[config.mk]
export PLATFORM = asap7
export DESIGN_NAME = sync_fifo
export DESIGN_NICKNAME = d
export VERILOG_FILES = /design/src/rtl/fifo_pkg.sv /design/src/rtl/fifo_mem.sv /design/src/rtl/sync_fifo.sv
export SDC_FILE = /design/constraint.sdc
export NUM_CORES = 1
export LEC_CHECK = 0
export BUFFER_PORTS_ARGS = -buffer_cell BUFx2_ASAP7_75t_R
export CAP_MARGIN = 0
export CORE_AREA = 1 1 12.3 12.5
export CORNER = BC
export DETAILED_ROUTE_END_ITERATION = 10
export DIE_AREA = 0 0 13.3 13.5
export PLACE_DENSITY = 0.68
export SYNTH_ARGS = -nofsm -noshare
export SYNTH_HDL_FRONTEND = slang
export SYNTH_SLANG_ARGS = --single-unit
[constraint.sdc]
# times in ps, capacitances in fF
create_clock -name clk -period 325 [get_ports clk]
set_input_delay 32.5 -clock clk [delete_from_list [all_inputs] [get_ports clk]]
set_output_delay 32.5 -clock clk [all_outputs]
set_load 2 [all_outputs]
[src/rtl/fifo_pkg.sv]
// Shared helpers and types for the synchronous FIFO and anything that monitors it.
package fifo_pkg;

    // Address width for a storage array; never returns 0 so a port is always at least 1 bit.
    function automatic int unsigned clog2_safe(input int unsigned n);
        int unsigned r;
        r = $clog2(n);
        return (r < 1) ? 1 : r;
    endfunction

    // Occupancy counter width: one extra bit so DEPTH itself is representable.
    function automatic int unsigned cw_of(input int unsigned depth);
        return $clog2(depth) + 1;
    endfunction

    typedef struct packed {
        logic full;
        logic empty;
        logic overflow;
        logic underflow;
    } fifo_status_t;

endpackage

[src/rtl/fifo_mem.sv]
// DEPTH x WIDTH storage with a synchronous write port and a registered read port.
module fifo_mem
    import fifo_pkg::*;
#(
    parameter int unsigned WIDTH = 8,
    parameter int unsigned DEPTH = 8,
    localparam int unsigned AW = clog2_safe(DEPTH)
) (
    input  logic             clk,
    input  logic             rst,
    input  logic             wr_en,
    input  logic [AW-1:0]    wr_addr,
    input  logic [WIDTH-1:0] wr_data,
    input  logic             rd_en,
    input  logic [AW-1:0]    rd_addr,
    output logic [WIDTH-1:0] rd_data
);

    logic [WIDTH-1:0] r_mem [DEPTH];
    logic [WIDTH-1:0] r_rd_data;

    // Storage words; deliberately not reset, the pointers guarantee stale words are never read.
    always_ff @(posedge clk) begin
        if (wr_en) begin
            r_mem[wr_addr] <= wr_data;
        end
    end

    // Read register holds its value when no read is requested; reads see the pre-write word.
    always_ff @(posedge clk or posedge rst) begin
        if (rst) begin
            r_rd_data <= '0;
        end else if (rd_en) begin
            r_rd_data <= r_mem[rd_addr];
        end
    end

    assign rd_data = r_rd_data;

endmodule

[src/rtl/sync_fifo.sv]
// Single-clock FIFO: pointer/count bookkeeping, status flags and error pulses around fifo_mem.
module sync_fifo
    import fifo_pkg::*;
#(
    parameter int unsigned WIDTH = 8,
    parameter int unsigned DEPTH = 8,
    localparam int unsigned CW = cw_of(DEPTH)
) (
    input  logic             clk,
    input  logic             rst,
    input  logic             wr_en,
    input  logic [WIDTH-1:0] wr_data,
    input  logic             rd_en,
    output logic [WIDTH-1:0] rd_data,
    output logic             rd_valid,
    output logic             full,
    output logic             empty,
    output logic [CW-1:0]    count,
    output logic             overflow,
    output logic             underflow
);

    localparam int unsigned AW = clog2_safe(DEPTH);

    logic [AW-1:0] r_wr_ptr;
    logic [AW-1:0] r_rd_ptr;
    logic [CW-1:0] r_count;
    logic          r_rd_valid;
    logic          r_overflow;
    logic          r_underflow;

    logic          w_full;
    logic          w_empty;
    logic          w_push;
    logic          w_pop;
    logic [CW-1:0] w_count_d;

    // Flags decoded from the registered count; the pointers alone are ambiguous when equal.
    always_comb begin
        w_full  = (r_count == CW'(DEPTH));
        w_empty = (r_count == '0);
        w_pop   = rd_en && !w_empty;
        // A full FIFO still accepts a push when a pop frees the slot on the same edge.
        w_push  = wr_en && (!w_full || w_pop);
        w_count_d = r_count;
        if (w_push && !w_pop) begin
            w_count_d = r_count + CW'(1);
        end else if (w_pop && !w_push) begin
            w_count_d = r_count - CW'(1);
        end
    end

    // Pointer, count and one-cycle status pulse registers.
    always_ff @(posedge clk or posedge rst) begin
        if (rst) begin
            r_wr_ptr    <= '0;
            r_rd_ptr    <= '0;
            r_count     <= '0;
            r_rd_valid  <= 1'b0;
            r_overflow  <= 1'b0;
            r_underflow <= 1'b0;
        end else begin
            if (w_push) begin
                r_wr_ptr <= r_wr_ptr + AW'(1);
            end
            if (w_pop) begin
                r_rd_ptr <= r_rd_ptr + AW'(1);
            end
            r_count     <= w_count_d;
            r_rd_valid  <= w_pop;
            r_overflow  <= wr_en && w_full && !rd_en;
            r_underflow <= rd_en && w_empty;
        end
    end

    fifo_mem #(
        .WIDTH (WIDTH),
        .DEPTH (DEPTH)
    ) u_mem (
        .clk     (clk),
        .rst     (rst),
        .wr_en   (w_push),
        .wr_addr (r_wr_ptr),
        .wr_data (wr_data),
        .rd_en   (w_pop),
        .rd_addr (r_rd_ptr),
        .rd_data (rd_data)
    );

    assign rd_valid  = r_rd_valid;
    assign full      = w_full;
    assign empty     = w_empty;
    assign count     = r_count;
    assign overflow  = r_overflow;
    assign underflow = r_underflow;

endmodule

==> Word-level counts from Yosys, hierarchy flattened <==
Memories as Yosys holds them, arrays and structs flattened. A register that Yosys moved wholly into a read port is not among the register bits.
Cells that the tools add are included.
{ "totals": {"word_cells": 31, "out_inout_bits": 17, "ramBits": 64, "input_bits": 12, "n_memories": 1, "register_bits": 13} }
{ "classes": {"n_mux": 4, "addsub": 4, "n_eq_ne": 1, "reduce_logical": 15} }
{ "memory_table": {"columns": ["name", "depth", "width", "read_ports", "rd_ports_with_merged_regs", "write_ports", "line", "text"], "rows": [
  ["u_mem.r_mem", 8, 8, 1, 1, 1, "fifo_mem.sv:19", "logic [WIDTH-1:0] r_mem [DEPTH];"]
]} }
{ "op_table": {"columns": ["op", "n"], "rows": [
  ["4-bit two-way mux", 2],
  ["1-bit logical AND", 7],
  ["3-bit by 1-bit adder with 3-bit output, second input constant", 2],
  ["1-bit logical NOT", 5],
  ["4-bit by 1-bit adder with 4-bit output, second input constant", 1],
  ["4-bit equality test, second input constant", 1],
  ["4-bit logical NOT", 1],
  ["4-bit by 1-bit subtractor with 4-bit output, second input constant", 1],
  ["1-bit two-way mux", 2],
  ["2-bit nonzero test", 1],
  ["1-bit logical OR", 1]
]} }

==> Depth between registers and ports, before layout <==
Gate-level depths: netlist (run 1).
{ "depth": {"ltp_word": 9, "depth_mapped": 9, "ltp_nobuf": 8} }

==> By module <==
From an unflattened synthesis (run 1), not the netlist that was laid out.
{ "hier_totals": {"hier_cells": 430, "area_unflattened_um2": 61.251} }
{ "by_module_without_submodules": {"columns": ["mod", "seq_area_each_um2", "instances", "area_each_um2", "cells_per_inst"], "rows": [
  ["fifo_mem", 21.695, 1, 49.732, 349],
  ["sync_fifo", 4.928, 1, 11.518, 81]
]} }

==> Least setup slack after synthesis (run 1) <==
Ideal clock, no wire load.
{ "synth_timing": {"path_kind": "register to register", "from": "register r_count[1] (netlist: count[1])", "to": "register r_count[2] (netlist: count[2])", "path_buffers": 0, "synth_period_minus_slack_ps": 229.8, "path_slack_ps": 95.2, "path_stages_with_launch": 9, "required_time_ps": 319.3, "arrival_time_ps": 224.1, "setup_ps": 5.7, "path_cell_list": "DFFASRHQNx1 -> AND5x1 -> AO31x2 -> INVx1 -> FAx1 -> INVx1 -> OR4x2 -> AND4x1 -> AO221x2"} }
{ "synth_between": {"elab_chain_cells": 8, "elab_cells_between_ends": 16, "cone_classes": "2 x add/sub; 1 x eq/ne; 2 x mux; 11 x reduce/logical"} }
{ "synth_lines": {"columns": ["item", "line", "text"], "rows": [
  ["start: declaration", "sync_fifo.sv:27", "logic [CW-1:0] r_count;"],
  ["start signal: assignment", "sync_fifo.sv:69", "r_count <= w_count_d;"],
  ["parallel branches: the longest is 8 deep, another holds 4-bit by 1-bit subtractor with 4-bit output", null, null]
]} }
Parallel ways; which one is timed is not known. The select of a mux whose other input is x is not followed.
A chain may end at the register's enable or synchronous reset.

==> Worst setup path after layout (run 1) <==
{ "layout_timing": {"from": "register r_count[0] (netlist: count[0])", "to": "register r_count[2] (netlist: count[2])"} }
Same word-level chain as after synthesis.

==> results.py, run 1 <==
metrics = {
    "global_routing": {
        "grt_pass1_vias": 3476,
        "grt_pass1_wl_mm": 1.78,
        "grt_max_degree": 34,
        "track_usage": 0.0786,
        "grt_overflow": 0,
    },
    "clock_tree": {
        "numClockSinks": 85,
        "hold_buffers": 0,
        "clk_latency_ps": 48,
        "path_clk_slew_ps": 18,
        "cts_resized": 0,
        "cts_tree": "done",
        "h-tree-depth": 3,
        "cts.path.max_buffers": 2,
        "clockRootBuffer": "BUFx4",
        "post-cts-setup-buffer-count": 0,
        "cts_made_buffers": 9,
    },
    "logic_synthesis": {
        "ys_ff_latch": 85,
        "ys_types": 37,
        "synthCells": 471,
        "yosysWarnings": 1,
        "syn-cell-area_um2": 61.6,
        "syn_avg_cell_area_um2": 0.131,
        "ys_seq_area_frac": 0.432,
    },
    "floorplan": {
        "fp.dieH_um": 13.5,
        "dieArea_um2": 180,
        "coreArea_um2": 127,
        "row_count": 42,
        "start_util": 0.484,
        "die_w_um": 13.3,
        "io_pins": 29,
    },
    "final_layout": {
        "fin_area_um2": 66.4,
        "instances_no_fill": 595,
        "nets": 519,
        "antenna_cells": 0,
        "drive_gt1_frac": 0.272,
        "area_delta_synth_final_pct": 7.76,
    },
    "critical_path": {
        "crit_slowest_cell": "DFFASRHQNx1",
        "arrival_ps": 293,
        "ff2ff_path_depth": 8,
        "rrSetupSlack_ps": 76,
        "critPathLaunchType": "register",
        "critPathRequiredTime_ps": 368,
        "cp_cell_sequence": "AND5x1, AO31x2, INVx1, FAx1, INVx1, OR4x2, AND4x1, AO221x2",
        "endpoint_kind": "register",
        "max_stage_delay_ps": 69,
        "cp_max_fo": 8,
        "crit_top_cell": "INVx1",
        "worstSetupPathType": "register to register",
    },
    "timing": {
        "skew_ps": 2.82,
        "finalSetupTns_ps": 0,
        "layout_min_cycle_time_ps": 249,
        "max_clock_freq_mhz": 4010,
        "whs_ps": 4.15,
        "drv_slew": 0,
        "worst_slew_pin_slew_ps": 125,
        "fin_ws_ps": 75.7,
        "finalCritPeriodShare": 0.767,
        "slew_headroom": 0.611,
        "rsz0062_at_grt": "no",
        "setup_violations": 0,
        "hold_viol_final": 0,
    },
    "pwr": {
        "p_leak_nw": 36.6,
        "power_density_nw_per_um2": 31500,
        "peakVddDrop_uv": 12600,
    },
    "placed_design": {
        "portBuffers": 28,
        "gp_congestion": 0.533,
        "dp_hpwl_um": 814,
        "postPlaceCellArea_um2": 64.4,
        "dp.cells": 579,
        "post-place-ws_ps": 79.1,
    },
    "run_status": {
        "run_status": "finished clean",
    },
    "worst_hold_path": {
        "hp-class": "primary input to register",
        "worst_hold_path.num_cells": 2,
    },
    "routing": {
        "drt_wl_total_mm": 1.14,
        "firstDrtPassIters": 3,
        "drc": 0,
        "ant_nets": 0,
        "viasPerCell": 6.83,
        "vias": 4063,
        "wl_per_cell_um": 1.91,
        "drt_iter0_markers": 55,
    },
    "run": {
        "cap_violations": 0,
    },
}
-- critical path: cells and delay by family (launching register included) --
kind                       cells  cell delay (ps)
adders and majority gates      1               27
DFF                            1               69
buffers and inverters          2               19
AOI/OAI and AO/OA              2               47
and+or+nand+nor                3               82
-- worst paths after layout --
path | startpoint | endpoint
max in group asynchronous | rst | u_mem.rd_data[2]
min in group asynchronous | rst | overflow
setup reg to reg | count[0] | count[2]
setup / recovery | count[0] | count[2]
hold reg to reg | u_mem.r_mem[7][2] | u_mem.r_mem[7][2]
hold / removal | rd_en | underflow
-- metrics by stage --
stage	power [mW]	util
after global placement	1.81	0.505
after global routing	2.16	0.522
after CTS	2.10	0.522
final	2.09	0.522
after detailed placement	1.82	0.505
after floorplan	1.74	-
-- placed cells by master (no fill, tap or decap), drive strengths merged, types with 2 or more instances in the layout --
master      n
AND2       12
AND3       51
AND4        5
AO21       80
AOI21       9
BUF        45
DFFASRHQN  21
DFFHQN     64
INV        74
NAND2      48
NOR2       12
OA21       17
OA211      20
OA31        8
OAI21       4
OR2         4
OR3         2
OR4         4
TIEHI      21
XNOR2       3
XOR2        2
-- logic make-up (layout without fill, tap and decap cells) --
family,after synthesis,after routing,share of synthesized area
buffers and inverters,99,119,0.0982
AO/OA/AOI/OAI,140,140,0.244
AND/OR/NAND/NOR,140,140,0.209
flip-flops,85,85,0.432
XOR/XNOR,5,5,0.0132
adder cells (fa/ha/maj),1,1,0.00331
other,1,21,0.000710
-- power breakdown --
group	total, mW	internal [mW]	switching (mW)
clock	0.286	0.152	0.134
sequential	0.877	0.721	0.155
combinational	0.931	0.477	0.454
total	2.09	1.35	0.743
-- final cells by class --
class	instances	area, µm²
fillers	676	60.9
flip-flops and latches	85	26.6
clock inverters	1	0.102
well taps	84	2.45
multi-input cells	286	28.9
inverters	73	3.19
tie cells	21	0.919
repair buffers	30	2.27
clock buffers	15	1.94
-- flip-flops by register name, indices dropped and copies added (netlist names) --
register / cells
r_wr_ptr: 3
u_mem.rd_data: 8
underflow: 1
rd_valid: 1
r_rd_ptr: 3
overflow: 1
count: 4
u_mem.r_mem: 64
-- synth_stat cells (all sizes together) --
cell	n	area share
AO21	80	0.12
INV	73	0.052
DFFHQN	64	0.30
AND3	51	0.072
NAND2	48	0.070
BUF	26	0.046
DFFASRHQN	21	0.13
OA211	20	0.038
OA21	17	0.028
AND2	12	0.017
NOR2	12	0.017
AOI21	9	0.017
OA31	8	0.028
AND4	5	0.0085
OAI21	4	0.0076
OR2	4	0.0071
OR4	4	0.0069
XNOR2	3	0.0078
OR3	2	0.0035
XOR2	2	0.0054
AND5	1	0.0019
AO221	1	0.0026
AO31	1	0.0038
FA	1	0.0033
NAND3	1	0.0047
TIEHI	1	0.00071
-- per-layer routing --
layer,share of wire,routed length [µm],global-route usage,up-vias
M1,-,-,-,1607
M2,0.44,504,0.195,2223
M3,0.46,526,0.148,215
M4,0.071,81,0.0170,18
M5,0.021,24,0.0258,0
M6,0,0,0,0
M7,0,0,0,-
Power figures use the tool's default switching activity.
==> run 2: changes to the inputs <==
--- a/config.mk
+++ b/config.mk
@@ -5,13 +5,14 @@
 export SDC_FILE = /design/constraint.sdc
 export NUM_CORES = 1
 export LEC_CHECK = 0
+export ABC_AREA = 1
 export BUFFER_PORTS_ARGS = -buffer_cell BUFx2_ASAP7_75t_R
 export CAP_MARGIN = 0
-export CORE_AREA = 1 1 12.3 12.5
+export CORE_AREA = 1 1 12.6 12.8
 export CORNER = BC
 export DETAILED_ROUTE_END_ITERATION = 10
-export DIE_AREA = 0 0 13.3 13.5
-export PLACE_DENSITY = 0.68
+export DIE_AREA = 0 0 13.6 13.8
+export PLACE_DENSITY = 0.71
 export SYNTH_ARGS = -nofsm -noshare
 export SYNTH_HDL_FRONTEND = slang
 export SYNTH_SLANG_ARGS = --single-unit
==> constraint.sdc (replaced) <==
# times in ps, capacitances in fF
create_clock -name clk -period 200 [get_ports clk]
set_input_delay 20 -clock clk [delete_from_list [all_inputs] [get_ports clk]]
set_output_delay 20 -clock clk [all_outputs]
set_load 2 [all_outputs]
==> results.py, run 2 <==
metrics = {
    "critical_path": {
        "reg2reg_to": "count[2]",
        "max_stage_delay_ps": 44,
        "endpoint_kind": "register",
        "ff2ff_path_depth": 11,
        "reg2reg_from": "count[2]",
        "cp_max_fo": 5,
        "worst-path-stages": 11,
        "critPathRequiredTime_ps": 236,
        "crit_top_cell": "NAND2x1",
        "rrSetupSlack_ps": 0.01,
        "path_delay_family": "simple AND/OR/NAND/NOR gates",
        "arrival_ps": 236,
        "crit_slowest_cell": "DFFASRHQNx1",
        "critPathLaunchType": "register",
        "path_buf_inv": 3,
        "worstSetupPathType": "register to register",
        "cp_cell_sequence": "BUFx6f, NAND2x1, NOR2x2, NOR2x2, INVx3, NAND2x2, FAx1, NAND2x1, INVx1, OAI21x1, NAND2x1",
    },
    "placed_design": {
        "postPlaceCellArea_um2": 71.9,
        "portBuffers": 28,
        "gp_congestion": 0.553,
        "dp.cells": 646,
        "dp_hpwl_um": 892,
        "post-place-ws_ps": 1.31,
    },
    "routing": {
        "ant_nets": 0,
        "drt_iter0_markers": 54,
        "drc": 0,
        "firstDrtPassIters": 5,
        "viasPerCell": 6.26,
        "wl_per_cell_um": 1.79,
        "drt_wl_total_mm": 1.23,
        "vias": 4304,
    },
    "pwr": {
        "p_leak_nw": 40.2,
        "p_sw_mw": 1.59,
        "switching_share": 0.405,
        "power_density_nw_per_um2": 51700,
        "peakVddDrop_uv": 11600,
        "combPwrFrac": 0.527,
        "pwr-share-seq": 0.358,
        "intPower_mw": 2.34,
        "clockPowerShare": 0.115,
        "total_power_mw": 3.93,
    },
    "global_routing": {
        "grt_pass1_vias": 4073,
        "grt_pass1_wl_mm": 1.99,
        "track_usage": 0.0849,
        "grt_overflow": 0,
        "grt_max_degree": 42,
    },
    "logic_synthesis": {
        "yosysWarnings": 1,
        "synth.top_cells.by_area": "DFFHQNx1, NOR2x1, DFFASRHQNx1",
        "yosysTopAreaCellShare": 0.283,
        "ys_types": 28,
        "syn-cell-area_um2": 66.0,
        "synthTopCellsByCount": "NOR2x1, AOI21x1, DFFHQNx1, INVx1, AO21x1",
        "synth_area_leader_cell": "DFFHQNx1",
        "ys_seq_area_frac": 0.403,
        "syn_avg_cell_area_um2": 0.129,
        "synth.most_common_cell": "NOR2x1",
        "synthCells": 512,
        "ys_ff_latch": 85,
        "async_flop_share": 0.247,
        "synth_ff_type": "DFFHQNx1",
    },
    "final_layout": {
        "drive_gt1_frac": 0.256,
        "final_common_cell": "NOR2x1",
        "antenna_cells": 0,
        "area_delta_synth_final_pct": 15.1,
        "nets": 610,
        "fin_area_um2": 76.0,
        "final_cell_mix": "NOR2x1, AOI21x1, DFFHQNx1, INVx1, AO21x1",
        "largest_reg_flops": 64,
        "top_register": "u_mem.r_mem",
        "instances_no_fill": 688,
    },
    "clock_tree": {
        "path_clk_slew_ps": 19,
        "cts_made_buffers": 9,
        "cts.path.max_buffers": 2,
        "h-tree-depth": 3,
        "clk_latency_ps": 48,
        "cts_tree": "done",
        "numClockSinks": 85,
        "clockRootBuffer": "BUFx4",
    },
    "floorplan": {
        "start_util": 0.492,
        "dieArea_um2": 188,
        "coreArea_um2": 134,
        "fp.dieH_um": 13.8,
        "row_count": 43,
        "die_w_um": 13.6,
        "io_pins": 29,
    },
    "timing": {
        "max_clock_freq_mhz": 5000,
        "rsz0062_at_grt": "yes",
        "setup_violations": 0,
        "hold_viol_final": 0,
        "skew_ps": 2.84,
        "worst_slew_pin_slew_ps": 133,
        "finalCritPeriodShare": 1.00,
        "fin_ws_ps": 0.0139,
        "slew_headroom": 0.584,
        "layout_min_cycle_time_ps": 200,
        "drv_slew": 0,
        "whs_ps": 2.22,
    },
    "run_status": {
        "run_status": "finished clean",
    },
    "run": {
        "cap_violations": 0,
    },
    "worst_hold_path": {
        "hp-class": "primary input to asynchronous set/reset pin",
    },
}
run 2: kinds of logic after synthesis:
group,after synthesis,share of synthesized area
AND/OR/NAND/NOR,168,0.247
AO/OA/AOI/OAI,151,0.238
buffers and inverters,98,0.0875
flip-flops,85,0.403
XOR/XNOR,8,0.0197
adder cells (fa/ha/maj),1,0.00309
other,1,0.000663
run 2: area by class of cell:
cell class | instances | area (µm²)
tap | 86 | 2.51
inverter | 67 | 3.05
clock buffer | 14 | 1.81
fill | 741 | 58.2
tie | 21 | 0.919
timing repair buffer | 85 | 7.14
clock inverter | 2 | 0.146
sequential | 85 | 26.6
multi-input combinational | 328 | 33.8
run 2: how the worst max path moves through the flow:
stage / from / to / slack, ps
after detailed placement: count[3] / count[2] / 1
after floorplan: count[0] / count[2] / -33
after global routing: count[3] / count[2] / -7
after CTS: count[2] / count[2] / 0.6
after global placement: count[3] / count[2] / 3
final: count[2] / count[2] / 0.01
run 2: power groups by stage:
stage | logic, mW | registers [mW] | clock network [mW]
after floorplan | 1.78 | 1.39 | 0
after global placement | 2.01 | 1.43 | 0
after detailed placement | 2.03 | 1.44 | 0
after CTS | 2.05 | 1.41 | 0.455
after global routing | 2.17 | 1.43 | 0.471
final | 2.07 | 1.41 | 0.450
run 2: layer usage:
metal | global-route usage | routed length (µm) | vias to the layer above
M7 | 0 | 0 | -
M6 | 0 | 0 | 0
M5 | 0.0279 | 32 | 0
M4 | 0.0183 | 86 | 28
M3 | 0.169 | 620 | 161
M2 | 0.200 | 493 | 2364
M1 | - | - | 1751
run 2: stage by stage:
step	utilization	TNS, ps
5_1_grt	0.566	-31.2
3_5_place_dp	0.536	0
6_report	0.566	0
2_1_floorplan	-	-654
4_1_cts	0.558	0
3_3_place_gp	0.536	0
run 2: what timing repair did:
item / in CTS / in global routing
pin swaps: 0 / 6
setup buffers: 1 / 11
cloned: 0 / 1
endpoints found under the hold margin: 54 / 0
endpoints found under the setup margin: 1 / 31
resized for setup: 0 / 1
hold buffers: 13 / 0
==> run 3: changes to the inputs <==
--- a/config.mk
+++ b/config.mk
@@ -5,14 +5,15 @@
 export SDC_FILE = /design/constraint.sdc
 export NUM_CORES = 1
 export LEC_CHECK = 0
-export ABC_AREA = 1
 export BUFFER_PORTS_ARGS = -buffer_cell BUFx2_ASAP7_75t_R
 export CAP_MARGIN = 0
-export CORE_AREA = 1 1 12.6 12.8
+export CORE_AREA = 1 1 12.3 12.5
 export CORNER = BC
+export CTS_BUF_LIST = BUFx4_ASAP7_75t_R
 export DETAILED_ROUTE_END_ITERATION = 10
-export DIE_AREA = 0 0 13.6 13.8
+export DIE_AREA = 0 0 13.3 13.5
 export PLACE_DENSITY = 0.71
+export SETUP_SLACK_MARGIN = 15.0
 export SYNTH_ARGS = -nofsm -noshare
 export SYNTH_HDL_FRONTEND = slang
 export SYNTH_SLANG_ARGS = --single-unit
==> results.py, run 3 (synthesized netlist as in run 1, its figures left out) <==
metrics = {
    "run_status": {
        "run_status": "complete, but fails checks",
        "violations": "hold timing, setup timing",
    },
    "pwr": {
        "pwr-share-seq": 0.378,
        "intPower_mw": 2.32,
        "p_leak_nw": 45.3,
        "p_sw_mw": 1.36,
        "combPwrFrac": 0.518,
        "clockPowerShare": 0.104,
        "peakVddDrop_uv": 22800,
        "power_density_nw_per_um2": 49200,
        "switching_share": 0.369,
    },
    "final_layout": {
        "largest_reg_flops": 64,
        "drive_gt1_frac": 0.382,
        "antenna_cells": 0,
        "fin_area_um2": 74.6,
        "fillers": 665,
        "top_register": "u_mem.r_mem",
        "nets": 581,
        "area_delta_synth_final_pct": 21.1,
        "final_cell_mix": "INVx1, DFFHQNx1, AO21x1, AND3x1, BUFx2",
        "final_common_cell": "INVx1",
    },
    "routing": {
        "drt_wl_total_mm": 1.27,
        "ant_nets": 0,
        "viasPerCell": 6.88,
        "drt_iter0_markers": 101,
        "wl_per_cell_um": 1.93,
        "firstDrtPassIters": 4,
        "vias": 4517,
        "drc": 0,
    },
    "critical_path": {
        "critPathRequiredTime_ps": 237,
        "cp_max_fo": 3,
        "crit_slowest_cell": "DFFASRHQNx1",
        "arrival_ps": 252,
        "critPathLaunchType": "register",
        "worstSetupPathType": "register to register",
        "cp_cell_sequence": "AND5x1, AO31x2, INVx2, FAx1, BUFx3, OR4x1, AND4x1, AO221x2",
        "max_stage_delay_ps": 50,
        "endpoint_kind": "register",
    },
    "timing": {
        "whs_ps": -0.158,
        "rsz0062_at_grt": "yes",
        "max_clock_freq_mhz": 4640,
        "setup_violations": 19,
        "layout_min_cycle_time_ps": 215,
        "skew_ps": 3.35,
        "hold_viol_final": 1,
        "worst_slew_pin_slew_ps": 130,
        "slew_headroom": 0.593,
        "finalCritPeriodShare": 1.08,
        "fin_ws_ps": -15.3,
        "drv_slew": 0,
    },
    "floorplan": {
        "io_pins": 29,
        "row_count": 42,
        "die_w_um": 13.3,
        "fp.dieH_um": 13.5,
        "start_util": 0.484,
        "dieArea_um2": 180,
        "coreArea_um2": 127,
    },
    "clock_tree": {
        "clockRootBuffer": "BUFx4",
        "cts_tree": "done",
        "path_clk_slew_ps": 22,
        "cts.path.max_buffers": 2,
        "cts_made_buffers": 9,
        "clk_latency_ps": 48,
        "numClockSinks": 85,
        "h-tree-depth": 3,
    },
    "global_routing": {
        "use_m4": 0.0203,
        "grt_overflow": 0,
        "grt_use_m2": 0.211,
        "track_usage": 0.0864,
        "grt_pass1_vias": 3960,
        "grt_pass1_wl_mm": 1.97,
        "top_usage_layer": "M2",
        "grt_max_degree": 24,
        "gr-usage-m3": 0.165,
    },
    "placed_design": {
        "portBuffers": 28,
        "postPlaceCellArea_um2": 67.5,
        "gp_congestion": 0.549,
        "dp_hpwl_um": 853,
    },
    "run": {
        "cap_violations": 0,
    },
    "worst_hold_path": {
        "hp-class": "primary input to asynchronous set/reset pin",
    },
}
-- run 3: cell count changes in the layout (fill, tap and decap cells not counted), moves of 12 or more --
cell / change
AO21x2: +20
OA211x2: +22
BUFx6f: +17
AOI21x1: -57
NOR2x2: -12
AND3x1: +41
NOR2x1: -84
-- run 3: cell type report --
class	count	area [µm²]	area share
clock buffers	9	0.919	0.0123
clock inverters	7	0.846	0.0113
inverters	73	3.27	0.0438
multi-input cells	288	30.2	0.405
flip-flops and latches	85	26.6	0.357
well taps	84	2.45	0.0328
tie cells	21	0.919	0.0123
repair buffers	90	9.37	0.126
-- run 3: power by group through the flow --
stage               sequential, mW  clock (mW)  combinational [mW]
floorplan                     1.37           0                1.46
global placement              1.40           0                1.69
detailed placement            1.40           0                1.71
CTS                           1.37       0.383                1.82
global route                  1.40       0.400                1.98
finish                        1.39       0.381                1.90
-- run 3: final timing paths --
path,from,end,slack [ps],cells past startpoint
max,count[2],count[2],-15,8
min,rst,r_rd_ptr[1],-0.2,2
max reg2reg,count[2],count[2],-15,8
min reg2reg,u_mem.r_mem[7][0],u_mem.r_mem[7][0],44,2
max in group asynchronous,rst,r_wr_ptr[0],177,2
min in group clk,rd_en,overflow,5,4
-- run 3: per-stage QoR --
| step | power (mW) | util | setup WS [ps] | std cells | TNS, ps |
|---|---|---|---|---|---|
| 6_report | 3.67 | 0.586 | -15.3 | 657 | -24.2 |
| 5_1_grt | 3.78 | 0.586 | -20.0 | 657 | -186 |
| 4_1_cts | 3.57 | 0.565 | -14.3 | 646 | -14.3 |
| 3_5_place_dp | 3.10 | 0.530 | -15.8 | 610 | -54.6 |
| 3_3_place_gp | 3.08 | 0.530 | -12.0 | 610 | -12.0 |
| 2_1_floorplan | 2.83 | - | -28.4 | 491 | -31.7 |
-- run 3: repair_timing --
action,in CTS,in global routing
pin swaps,13,45
hold buffers,9,0
setup buffers,7,8
endpoints found under the hold margin,17,0
setup endpoints to repair,64,71
resized for setup,26,32
cloned,4,3
-- run 3: routing by layer --
layer,vias up,part of all wire,wire length [µm]
M1,1736,-,-
M2,2465,0.41,523
M3,281,0.47,600
M4,35,0.092,117
M5,0,0.022,28
M6,0,0,0
M7,-,0,0
-- run 3: worst max-delay path: cells and delay by family, from the launching register on --
| kind | cells | cell delay [ps] |
|---|---|---|
| AO/OA/AOI/OAI | 2 | 39 |
| adder cells (fa/ha/maj) | 1 | 19 |
| buffers and inverters | 2 | 26 |
| flip-flops | 1 | 50 |
| AND/OR/NAND/NOR | 3 | 68 |
